--- config.mk ---
export PLATFORM = asap7
export DESIGN_NAME = mem_dma
export DESIGN_NICKNAME = d
export VERILOG_FILES = /design/src/rtl/mem_dma_pkg.sv /design/src/rtl/mem_dma.sv
export SDC_FILE = /design/constraint.sdc
export NUM_CORES = 1
export LEC_CHECK = 0
export BUFFER_PORTS_ARGS = -buffer_cell BUFx4_ASAP7_75t_R
export CAP_MARGIN = 25
export CORE_UTILIZATION = 45
export CORNER = BC
export DETAILED_ROUTE_END_ITERATION = 7
export PLACE_DENSITY = 0.72
export SETUP_SLACK_MARGIN = 20.0
export SKIP_LAST_GASP = 1
export SYNTH_ARGS = -nofsm -noshare
export SYNTH_HDL_FRONTEND = slang
export SYNTH_SLANG_ARGS = --single-unit
--- constraint.sdc ---
# times in ps, capacitances in fF
create_clock -name clk -period 930 [get_ports clk]
set_clock_uncertainty 20 [all_clocks]
set_input_delay 46.5 -clock clk [delete_from_list [all_inputs] [get_ports clk]]
set_output_delay 46.5 -clock clk [all_outputs]
set_load 1 [all_outputs]
--- src/rtl/mem_dma_pkg.sv ---
// mem_dma_pkg: shared widths and state/direction encodings for the block-copy engine.
//   MEM_DW/MEM_AW/MEM_LW - default data, address and length widths
//   state_t              - copy FSM states
//   dir_t                - copy direction (ascending / descending addresses)
package mem_dma_pkg;
  localparam int MEM_DW = 16;
  localparam int MEM_AW = 16;
  localparam int MEM_LW = 16;
  typedef enum logic [1:0] {IDLE, COPY, DRAIN, DONE} state_t;
  typedef enum logic {ASC, DESC} dir_t;
endpackage

--- src/rtl/mem_dma.sv ---
// mem_dma: memmove-style block copier driving a memory read port and write port, one word per clock.
//   clk, rst_n        - clock, asynchronous active-low reset
//   start/src/dst/len - copy request, sampled while not busy
//   busy, done        - copy in progress, one-cycle completion pulse
//   rd_addr, rd_data  - read port (data combinational from address)
//   wr_en/addr/data   - write port
module mem_dma
  import mem_dma_pkg::*;
#(
  parameter int DW = MEM_DW,
  parameter int AW = MEM_AW,
  parameter int LW = MEM_LW
) (
  input  logic          clk,
  input  logic          rst_n,
  input  logic          start,
  input  logic [AW-1:0] src,
  input  logic [AW-1:0] dst,
  input  logic [LW-1:0] len,
  output logic          busy,
  output logic          done,
  output logic [AW-1:0] rd_addr,
  input  logic [DW-1:0] rd_data,
  output logic          wr_en,
  output logic [AW-1:0] wr_addr,
  output logic [DW-1:0] wr_data
);
  state_t        state_q, state_d;
  dir_t          dir_q, dir_d;
  logic [AW-1:0] sp_q, sp_d, dp_q, dp_d, wr_addr_q, wr_addr_d, step, last;
  logic [LW-1:0] rem_q, rem_d;
  logic [DW-1:0] wr_data_q, wr_data_d;
  logic          busy_q, busy_d, done_q, done_d, wr_en_q, wr_en_d;
  logic          accept, desc;
  always_comb begin
    accept    = start && (state_q == IDLE || state_q == DONE);
    // copying towards higher addresses must start from the top so unread source words are never clobbered
    desc      = dst > src;
    last      = AW'(len) - AW'(1);
    step      = (dir_q == DESC) ? '1 : AW'(1);
    state_d   = state_q;
    dir_d     = dir_q;
    sp_d      = sp_q;
    dp_d      = dp_q;
    rem_d     = rem_q;
    wr_addr_d = wr_addr_q;
    wr_data_d = wr_data_q;
    if (accept) begin
      rem_d   = len;
      dir_d   = desc ? DESC : ASC;
      state_d = (len == '0) ? DONE : COPY;
      if (len != '0) begin
        sp_d = desc ? src + last : src;
        dp_d = desc ? dst + last : dst;
      end
    end else if (state_q == COPY) begin
      sp_d      = sp_q + step;
      dp_d      = dp_q + step;
      rem_d     = rem_q - LW'(1);
      wr_addr_d = dp_q;
      wr_data_d = rd_data;
      state_d   = (rem_q == LW'(1)) ? DRAIN : COPY;
    end else if (state_q == DRAIN) begin
      state_d = DONE;
    end else if (state_q == DONE) begin
      state_d = IDLE;
    end
    wr_en_d = state_q == COPY;
    busy_d  = state_d == COPY || state_d == DRAIN;
    done_d  = state_d == DONE;
  end
  always_ff @(posedge clk or negedge rst_n) begin
    if (!rst_n) begin
      state_q   <= IDLE;
      dir_q     <= ASC;
      sp_q      <= '0;
      dp_q      <= '0;
      rem_q     <= '0;
      wr_addr_q <= '0;
      wr_data_q <= '0;
      wr_en_q   <= 1'b0;
      busy_q    <= 1'b0;
      done_q    <= 1'b0;
    end else begin
      state_q   <= state_d;
      dir_q     <= dir_d;
      sp_q      <= sp_d;
      dp_q      <= dp_d;
      rem_q     <= rem_d;
      wr_addr_q <= wr_addr_d;
      wr_data_q <= wr_data_d;
      wr_en_q   <= wr_en_d;
      busy_q    <= busy_d;
      done_q    <= done_d;
    end
  end
  assign busy    = busy_q;
  assign done    = done_q;
  assign rd_addr = sp_q;
  assign wr_en   = wr_en_q;
  assign wr_addr = wr_addr_q;
  assign wr_data = wr_data_q;
endmodule

-- Word level (Yosys, flattened, before mapping)
Index checks and enable logic that the tools add are counted.
- shift-type cells: 0
- order comparisons: 1
- add/subtract/negate cells: 6
- bitwise operators: 1
- equality and inequality tests: 8
- div/mod/pow operators: 0
- multiplexer cells: 18
- $mul: 0
- reduce and logical (&&, ||, !) cells: 9
- operator list (operator ; count):
    16-bit 2-to-1 mux ; 11
    16-bit adder ; 4
    16-bit by 1-bit subtractor with 16-bit output, second input constant ; 2
    16-bit by 1-bit equality test with 1-bit output, second input constant ; 1
    16-bit greater-than comparator ; 1
    16-bit logical NOT ; 1
    16-bit nonzero test ; 1
    2-bit 2-to-1 mux ; 6
    2-bit equality test, second input constant ; 4
    2-bit by 1-bit equality test with 1-bit output, second input constant ; 2
    2-bit AND reduction ; 2
    2-bit logical NOT ; 1
    1-bit logical OR ; 2
    2-bit by 1-bit != test with 1-bit output, second input constant ; 1
    2-bit nonzero test ; 1
    1-bit logical AND ; 1
    1-bit 2-to-1 mux ; 1
    1-bit NOT ; 1
- register bits after elaboration: 86
- bits in latches: 0
- memories kept: 0
- RAM bits: 0
- bits in read-only memories: 0
- output and inout port bits: 51
- input bits: 67
- logic and storage cells: 53

-- Longest topological paths before layout
Gate-level depths: netlist of the first run.
- word-level depth: 7
- depth in mapped cells: 16
- gate-level depth less buffers: 15

-- Worst setup path after synthesis of the first run
OpenSTA, ideal clock, no wires.
- path type: register to register
- start point: register dir_q
- end point: register dp_q[12]
- clock period less this slack: 400.0 ps
- required time: 895.0 ps
- path buffers: 3
- data arrival time: 365.0 ps
- slack: 530.0 ps
- library setup time: 15.0 ps
- stages on the path, launching flop included: 17
- cell sequence: DFFASRHQNx1 BUFx2 INVx1 BUFx2 BUFx2 FAx1 OR4x1 AO21x1 OA21x2 OR4x1 AO22x1 OR3x1 NOR2x1 AO21x1 NOR3x1 AO221x1 AOI21x1
- cells in the longest elaborated chain, start to end: 4
- RTL lines (element ; RTL line ; text):
    start: declaration ; mem_dma.sv:29 ; dir_t dir_q, dir_d;
    start signal: assignment ; mem_dma.sv:86 ; dir_q <= dir_d;
    16-bit 2-to-1 mux ; mem_dma.sv:40 ; step = (dir_q == DESC) ? '1 : AW'(1);
    16-bit adder ; mem_dma.sv:58 ; dp_d = dp_q + step;
    16-bit 2-to-1 mux ; mem_dma.sv:56 ; end else if (state_q == COPY) begin
    16-bit 2-to-1 mux ; mem_dma.sv:48 ; if (accept) begin
    end signal: assignment ; mem_dma.sv:88 ; dp_q <= dp_d;
    end: declaration ; mem_dma.sv:30 ; logic [AW-1:0] sp_q, sp_d, dp_q, dp_d, wr_addr_q, wr_addr_d, step, last;
No other way between the ends. The select of a mux whose other input is x is not followed.
A chain may end at the register's enable or synchronous reset.

-- Worst setup path in the final report of the first run
- start point: register state_q[0]
- end point: register sp_q[9], in the netlist rd_addr[9]
- cells in the longest elaborated chain, start to end: 5
- elaborated cells between the ends (all ways): 9
- those cells by class: 3 x eq/ne; 1 x mux; 5 x reduce/logical
- RTL lines (element ; RTL line ; text):
    start: declaration ; mem_dma.sv:28 ; state_t state_q, state_d;
    start signal: assignment ; mem_dma.sv:85 ; state_q <= state_d;
    2-bit equality test / 2-bit logical NOT (equally long branches) ; mem_dma.sv:36 ; accept = start && (state_q == IDLE || state_q == DONE);
    1-bit logical OR ; mem_dma.sv:36 ;
    1-bit logical AND ; mem_dma.sv:36 ;
    2-bit by 1-bit != test with 1-bit output (no source line) / 2-bit nonzero test (equally long branches) ; - ;
    2-bit AND reduction (no source line) ; - ;
    end signal: assignment ; mem_dma.sv:87 ; sp_q <= sp_d;
    end: declaration ; mem_dma.sv:30 ;
Several ways; a longest one is shown, not always the timed one.

==> results of run 1 <==
[critical path: cells and delay by family, from the launching register on]
family                 cells  cell delay [ps]
buffers and inverters      6              268
and+or+nand+nor            6              218
DFF                        1               64
[cell type report]
| cell class | instances | area share |
|---|---|---|
| Multi-Input combinational cell | 760 | 0.5782 |
| Sequential cell | 86 | 0.2237 |
| Timing Repair Buffer | 147 | 0.09846 |
| Inverter | 123 | 0.03692 |
| Tie cell | 86 | 0.02582 |
| Tap cell | 124 | 0.02481 |
| Clock buffer | 10 | 0.006804 |
| Clock inverter | 6 | 0.005203 |
[layout by cell type (no fill, tap or decap), types with 15 or more instances in the layout]
cell           n
AOI21x1       18
OR2x2         18
NOR2x1        26
OA211x2       15
MAJx2         25
INVx1        123
DFFASRHQNx1   86
OAI21x1       28
OR3x1         41
AND3x1        73
BUFx4        126
AO21x1       114
AO221x1       23
OR4x1         19
XNOR2x2       67
AND4x1        32
AND2x2        61
TIEHIx1       86
NAND2x1       42
OA21x2        54
BUFx2         26
XOR2x2        24
[metrics by stage]
step             util  setup slack [ps]
6_report       0.5183             293.0
2_1_floorplan       -             530.0
4_1_cts        0.5155             312.5
3_5_place_dp   0.5056             318.7
5_1_grt        0.5183             279.6
3_3_place_gp   0.5048             301.8
[flip-flops by register name, summed over array words and instances (netlist names), 2 cells and up]
signal   cells
dp_q        16
rd_addr     16
rem_q       16
wr_addr     16
wr_data     16
state_q      2
[logic make-up after synthesis]
| logic type | share of synthesized area |
|---|---|
| AO/OA/AOI/OAI | 0.2531 |
| XOR/XNOR | 0.1263 |
| adder cells (fa/ha/maj) | 0.03201 |
| buffers and inverters | 0.08668 |
| flip-flops | 0.2547 |
| other | 0.0003417 |
| AND/OR/NAND/NOR | 0.2468 |
[final timing paths]
kind                                 start           to  depth (start not counted)
worst max-delay path            state_q[0]   rd_addr[9]                         12
worst min-delay path            rd_data[4]   wr_data[4]                          3
worst max register to register  state_q[0]   rd_addr[9]                         12
worst min register to register  wr_addr[0]   wr_addr[0]                          1
max in group asynchronous            rst_n  rd_addr[14]                          2
min in group asynchronous            rst_n  wr_data[11]                          2
[per-layer routing]
metal,wire [um],GRT usage
M3,1448,0.1980
M2,1081,0.2336
M4,296,0.01983
M7,0,0
M6,0,0
M5,84,0.02496
[power groups by stage]
stage	clock (mW)	combinational, mW	sequential (mW)
finish	0.0822	0.567	0.301
global route	0.0877	0.592	0.306
CTS	0.0840	0.566	0.300
detailed placement	0	0.563	0.304
global placement	0	0.559	0.303
floorplan	0	0.493	0.267
==> results_dict.tcl, run 1 <==
set metrics [dict create \
    synthToLayoutAreaGrowth_pct 13.84 \
    internal-power_mw 0.5796 \
    cts.reportedPaths.clkPinSlew_ps 22 \
    netlist_instances 1043 \
    first_global_vias 8991 \
    netSwitchingFraction 0.3894 \
    yosysWarningCount 1 \
    tns_ps 0 \
    cts.repair.resized 0 \
    synth.lib_cells_used.distinct 46 \
    share_of_yosys_cell_area_claimed_by_the_top_area_cell_type 0.2547 \
    design_power_total_mw 0.9494 \
    critPathLaunchType "flop" \
    critical-path-top-cell-by-count "INVx1" \
    netlist_top_cells_area "DFFASRHQNx1 (25%), XNOR2x2 (8.4%), AO21x1 (7.8%), AND3x1 (5.0%), OA21x2 (4.3%)" \
    routabilityCongestion 0.5739 \
    critical_path_class "flop to flop" \
    unrepaired_setup_endpoints_after_global_routing "no" \
    hold_ws_ps 2.011 \
    cell_with_the_most_instances_after_synthesis "INVx1" \
    postLayoutCellArea_sq_um 145.7 \
    1st_pass_router_iterations 4 \
    vdd_ir_drop_max_v 0.002012 \
    synth_area_leader_cell "DFFASRHQNx1" \
    cp_slowest_cell "INVx1" \
    antennaDiodeCount 0 \
    average_vias_per_placed_instance 7.610 \
    placementRows 62 \
    worst-slew-pin-transition_ps 223.1 \
    power_density_nw_per_um2 6515 \
    hold_class "primary input to flop" \
    cp.required_ps 946 \
    floorplan.die_area_sq_um 355.9 \
    ys_flop_type "DFFASRHQNx1" \
    synth-seq-cells 86 \
    outcome "finished clean" \
    cp_slowest_stage_delay_ps 87 \
    clkPwrFrac 0.087 \
    htree_levels 3 \
    setup.reg_to_reg.worst_slack_ps 293 \
    place_area_sq_um 142.1 \
    cts_post_setup_buffers_inserted 0 \
    post-route-period-util 0.6850 \
    series_of_cell_instances_along_the_critical_path "INVx1 > NAND2x1 > BUFx3 > NAND3x1 > BUFx3 > OR3x1 > NAND2x1 > INVx1 > BUFx12 > AND5x1 > OR5x1 > INVx1" \
    route.vias.total 10210 \
    yosysSeqAreaShare 0.2547 \
    pwr-share-seq 0.317 \
    gr-usage-all-layers 0.09792 \
    max-clock-path-buffers 2 \
    sequential_cell_area_sq_um 32.60 \
    initial_core_util 0.4553 \
    syn_area_sq_um 128.0 \
    final-hold-violation-count 0 \
    timing.slew.headroom 0.3030 \
    drt-wirelength-per-cell_um 2.168 \
    sinks_on_clock_net 86 \
    wirelength_mm 2.910 \
    critPathArrivalTime_ps 653 \
    cts_tree "done" \
    area_used_by_multi_input_combinational_logic_sq_um 84.26 \
    grt_start_max_net_pins 87 \
    post_route_cells_drive_above_1_share 0.3629 \
    end_kind "flop" \
    clockRootBuffer "BUFx4" \
    design.core.area_sq_um 281.1 \
    netlist_top_cells_count "INVx1 (123), AO21x1 (114), DFFASRHQNx1 (86), AND3x1 (73), XNOR2x2 (67)" \
    clkLatencyLatePin_ps 50 \
    syn_area_per_cell_sq_um 0.1227 \
    final_nets 1284 \
    grt_pass1_wl_mm 4.567 \
    p_switching_mw 0.3697 \
    finalMaxSlewViolations 0 \
    synth-async-reset-ratio 1.000 \
    cts_made_buffers 9 \
    die_h_um 18.87 \
    final.fill_count 1548 \
    drt_iter0_drc 247 \
    io_pins 118 \
    number_of_nets_with_antenna_violations_after_detailed_routing 0 \
    maxClockFrequency_ghz 1.570 \
    critical_path.max_fanout 46 \
    dieWidth_um 18.87 \
    post_cts_hold_buffer_count 14 \
    max-cap-violations 0 \
    post-place-cells 1301 \
    count_of_placed_standard_cells_in_the_final_layout_fillers_left_out 1342 \
    dp.final_hpwl_mm 2.240 \
    finalSetupViolations 0 \
    buffer_ports.inserted 117 \
    detail_route.drc_violations 0 \
    post-route-min-period_ps 637.0 \
    gr-total-overflow 0 \
    power.static_leakage_nw 87.47 \
    power_frac_comb 0.597 \
]
Note: power is estimated with default switching activity, not from simulation.
==> inputs of run 2 (changes only) <==
- PLACE_DENSITY: 0.72 -> 0.74
- clock period: 930 -> 577 ps (I/O delays scaled with it)
==> results_dict.tcl, run 2 (synthesized netlist as in run 1, its figures left out) <==
set metrics [dict create \
    outcome "finished clean" \
    critPathArrivalTime_ps 479 \
    vdd_ir_drop_max_v 0.003425 \
    cts_made_buffers 9 \
    average_vias_per_placed_instance 7.579 \
    power_density_nw_per_um2 10300 \
    buffer_ports.inserted 117 \
    cts.repair.resized 0 \
    grt_pass1_wl_mm 4.693 \
    post_route_cells_drive_above_1_share 0.3866 \
    tns_ps 0 \
    internal-power_mw 0.9465 \
    final.fill_count 1511 \
    end_kind "flop" \
    gr-total-overflow 0 \
    pwr-share-seq 0.307 \
    initial_core_util 0.4553 \
    synthToLayoutAreaGrowth_pct 16.47 \
    p_switching_mw 0.5885 \
    clkPwrFrac 0.086 \
    series_of_cell_instances_along_the_critical_path "INVx1 > NAND2x1 > INVx1 > AO21x1 > NAND2x1 > INVx1 > BUFx6f > AND3x1 > AO22x1 > AOI211x1" \
    netSwitchingFraction 0.3833 \
    hold_class "primary input to flop" \
    worst-slew-pin-transition_ps 218.3 \
    post-route-period-util 0.8031 \
    cp.required_ps 592 \
    power.static_leakage_nw 89.68 \
    post_cts_hold_buffer_count 70 \
    drt_iter0_drc 330 \
    htree_levels 3 \
    placementRows 62 \
    post-route-min-period_ps 463.4 \
    critical-path-top-cell-by-count "INVx1" \
    final-hold-violation-count 0 \
    place_area_sq_um 142.5 \
    final_nets 1335 \
    routabilityCongestion 0.5785 \
    gr-usage-all-layers 0.1001 \
    route.vias.total 10530 \
    critPathLaunchType "flop" \
    antennaDiodeCount 0 \
    mostFrequentLayoutCells "BUFx4 (126), INVx1 (123), AO21x1 (114)" \
    maxClockFrequency_ghz 2.158 \
    unrepaired_setup_endpoints_after_global_routing "no" \
    critical_path_class "flop to flop" \
    commonest_non_fill_non_tap_cell_in_the_layout "BUFx4" \
    place_ws_ps 123.8 \
    max-cap-violations 0 \
    cp_slowest_stage_delay_ps 66 \
    cts.reportedPaths.clkPinSlew_ps 19 \
    dieWidth_um 18.87 \
    floorplan.die_area_sq_um 355.9 \
    cts_tree "done" \
    grt_start_max_net_pins 87 \
    cp_slowest_cell "NAND2x1" \
    count_of_placed_standard_cells_in_the_final_layout_fillers_left_out 1389 \
    final_critical_path_setup_slack_ps 113.6 \
    critical_path.max_fanout 23 \
    number_of_nets_with_antenna_violations_after_detailed_routing 0 \
    drt-wirelength-per-cell_um 2.159 \
    post-place-cells 1306 \
    finish.utilization 0.5303 \
    die_h_um 18.87 \
    clkLatencyLatePin_ps 48 \
    design.core.area_sq_um 281.1 \
    finalMaxSlewViolations 0 \
    sinks_on_clock_net 86 \
    max-clock-path-buffers 2 \
    first_global_vias 9220 \
    1st_pass_router_iterations 4 \
    detail_route.drc_violations 0 \
    power_frac_comb 0.607 \
    dp.final_hpwl_mm 2.255 \
    hold_ws_ps 2.739 \
    design_power_total_mw 1.535 \
    cts_post_setup_buffers_inserted 0 \
    postLayoutCellArea_sq_um 149.1 \
    wirelength_mm 2.999 \
    clockRootBuffer "BUFx4" \
    io_pins 118 \
    timing.slew.headroom 0.3178 \
    finalSetupViolations 0 \
]
run 2: cell count changes in the layout (fill, tap and decap cells not counted), sizes merged:
cell	delta
CKINVDC	-1
INV	-4
BUF	+52
run 2: power groups by stage:
stage	clock network (mW)	registers [mW]	logic, mW
5_1_grt	0.138	0.479	0.970
6_report	0.131	0.472	0.932
3_5_place_dp	0	0.476	0.918
3_3_place_gp	0	0.474	0.912
4_1_cts	0.132	0.470	0.930
2_1_floorplan	0	0.430	0.794
run 2: metal layers:
metal	vias up	share of wire	wire length, um	track usage
M6	0	0	0	0
M4	87	0.10	311	0.01842
M7	-	0	0	0
M3	719	0.49	1483	0.1995
M2	5752	0.37	1121	0.2471
M5	0	0.027	82	0.02200
M1	3969	-	-	-
run 2: worst max-delay path, delay by kind of cell (launching register included):
family,cells,cell delay [ps]
compound gates,3,87
buf+inv,4,158
flops,1,64
simple gates,3,110
run 2: final timing paths:
path,from,endpoint,slack [ps],cells past startpoint
hold reg to reg,wr_addr[0],wr_addr[0],20,1
max in group asynchronous,rst_n,rd_addr[8],471,3
setup reg to reg,state_q[0],rd_addr[12],114,10
setup / recovery,state_q[0],rd_addr[12],114,10
hold / removal,src[13],rd_addr[13],3,4
min in group asynchronous,rst_n,wr_data[12],3,3
run 2: area by class of cell:
| class | instances | area [sq um] | share of cell area |
|---|---|---|---|
| Timing Repair Buffer | 198 | 18.05 | 0.1211 |
| Sequential cell | 86 | 32.60 | 0.2187 |
| Clock buffer | 11 | 1.327 | 0.008900 |
| Inverter | 123 | 5.380 | 0.03609 |
| Tap cell | 124 | 3.616 | 0.02425 |
| Multi-Input combinational cell | 760 | 84.26 | 0.5652 |
| Tie cell | 86 | 3.762 | 0.02523 |
| Clock inverter | 1 | 0.08748 | 0.0005868 |
==> inputs of run 3 (changes only) <==
- PLACE_DENSITY: 0.74 -> 0.72
- clock period: 577 -> 430 ps (I/O delays scaled with it)
==> results_dict.tcl, run 3 (synthesized netlist as in run 1, its figures left out) <==
set metrics [dict create \
    clkPwrFrac 0.089 \
    worst-slew-pin-transition_ps 133.9 \
    clockRootBuffer "BUFx4" \
    number_of_nets_with_antenna_violations_after_detailed_routing 0 \
    outcome "finished clean" \
    grt_pass1_wl_mm 4.796 \
    place_ws_ps 30.80 \
    critical_path.max_fanout 10 \
    1st_pass_router_iterations 4 \
    post-place-cells 1314 \
    clkLatencyLatePin_ps 50 \
    sequential_cell_area_sq_um 32.60 \
    cts_made_buffers 9 \
    dieWidth_um 18.87 \
    drt-wirelength-per-cell_um 2.099 \
    whs_path_depth 4 \
    design.core.area_sq_um 281.1 \
    dp.final_hpwl_mm 2.273 \
    setup.reg_to_reg.worst_slack_ps 50 \
    vdd_ir_drop_max_v 0.004195 \
    cts_post_setup_buffers_inserted 0 \
    cts.repair.resized 0 \
    average_vias_per_placed_instance 7.440 \
    route.layer.m2.wl_mm 1.146 \
    mostFrequentLayoutCells "BUFx4 (126), INVx1 (123), BUFx2 (116)" \
    drt_iter0_drc 277 \
    hold_class "primary input to flop" \
    routabilityCongestion 0.5650 \
    top_layer "M5" \
    final_nets 1386 \
    gr-usage-all-layers 0.1025 \
    synthToLayoutAreaGrowth_pct 19.60 \
    max-cap-violations 0 \
    critical_path_class "flop to flop" \
    worst_r2r_path_depth 13 \
    cts.reportedPaths.clkPinSlew_ps 22 \
    grt_start_max_net_pins 56 \
    initial_core_util 0.4553 \
    post_cts_hold_buffer_count 111 \
    area_used_by_multi_input_combinational_logic_sq_um 84.26 \
    min_delay_worst_endpoint "rem_q[8]" \
    route.vias.total 10740 \
    detailroute.wirelength.m3_mm 1.495 \
    final.fill_count 1525 \
    unrepaired_setup_endpoints_after_global_routing "no" \
    timing.slew.headroom 0.5816 \
    m4WireLength_um 295 \
    wirelength_mm 3.031 \
    final-hold-violation-count 0 \
    final_critical_path_setup_slack_ps 49.50 \
    tns_ps 0 \
    cts_tree "done" \
    finish.utilization 0.5445 \
    post_route_cells_drive_above_1_share 0.4121 \
    pwr-share-seq 0.303 \
    sinks_on_clock_net 86 \
    htree_levels 3 \
    floorplan.die_area_sq_um 355.9 \
    die_h_um 18.87 \
    critPathArrivalTime_ps 396 \
    power_frac_comb 0.608 \
    commonest_non_fill_non_tap_cell_in_the_layout "BUFx4" \
    finalMaxSlewViolations 0 \
    power_density_nw_per_um2 13650 \
    placementRows 62 \
    first_global_vias 9520 \
    hold_start "len[8]" \
    netSwitchingFraction 0.3844 \
    cp.required_ps 445 \
    max-clock-path-buffers 2 \
    p_switching_mw 0.8034 \
    power.static_leakage_nw 92.53 \
    count_of_placed_standard_cells_in_the_final_layout_fillers_left_out 1444 \
    gr-total-overflow 0 \
    worst_r2r_end "dp_q[12]" \
    maxClockFrequency_ghz 2.628 \
    end_kind "flop" \
    buffer_ports.inserted 117 \
    finalSetupViolations 0 \
    internal-power_mw 1.286 \
    detail_route.drc_violations 0 \
    worst_r2r_startpoint "dir_q" \
    post-route-period-util 0.8849 \
    io_pins 118 \
    antennaDiodeCount 0 \
    critPathLaunchType "flop" \
    post-route-min-period_ps 380.5 \
    design_power_total_mw 2.090 \
]
-- run 3: layout make-up --
class	count	share of cell area
Clock inverter	4	0.002286
Multi-Input combinational cell	760	0.5504
Timing Repair Buffer	249	0.1426
Tie cell	86	0.02457
Sequential cell	86	0.2130
Inverter	123	0.03514
Tap cell	124	0.02362
Clock buffer	12	0.008476
-- run 3: critical path, stage by stage, from the launching register on --
cell         delay (ps)
DFFASRHQNx1          45
INVx1                37
FAx1                 40
OR4x1                33
AO21x1               18
OA21x2               17
OR4x1                26
AO22x1               29
OR3x1                25
NOR2x1                8
AO21x1               16
NOR3x1               13
AO221x1              26
AOI21x1              10
-- run 3: metrics by stage --
stage	hold WS [ps]	instance area, sq um
floorplan	-15.40	131.7
global placement	19.47	143.1
detailed placement	21.10	143.1
CTS	0.02888	152.9
global route	0.06348	153.1
finish	1.005	153.1
-- run 3: how the worst max path moves through the flow --
stage                     cells after the start     endpoint  startpoint
final                                        13     dp_q[12]       dir_q
after detailed placement                     16  rd_addr[11]      len[1]
after global placement                       15     dp_q[15]      len[1]
after global routing                         13     dp_q[12]       dir_q
after CTS                                    13     dp_q[12]       dir_q
after floorplan                              16     dp_q[12]       dir_q
-- run 3: per-layer routing --
metal / track usage / vias to the layer above
M6: 0 / 0
M2: 0.2448 / 5927
M4: 0.01831 / 89
M7: 0 / -
M3: 0.2098 / 653
M1: - / 4074
M5: 0.02530 / 0
-- run 3: power by group through the flow --
stage	Clock (mW)	Sequential [mW]	Combinational, mW
after global routing	0.197	0.641	1.32
after floorplan	0	0.577	1.07
after CTS	0.189	0.630	1.27
after detailed placement	0	0.639	1.23
after global placement	0	0.637	1.22
final	0.187	0.632	1.27
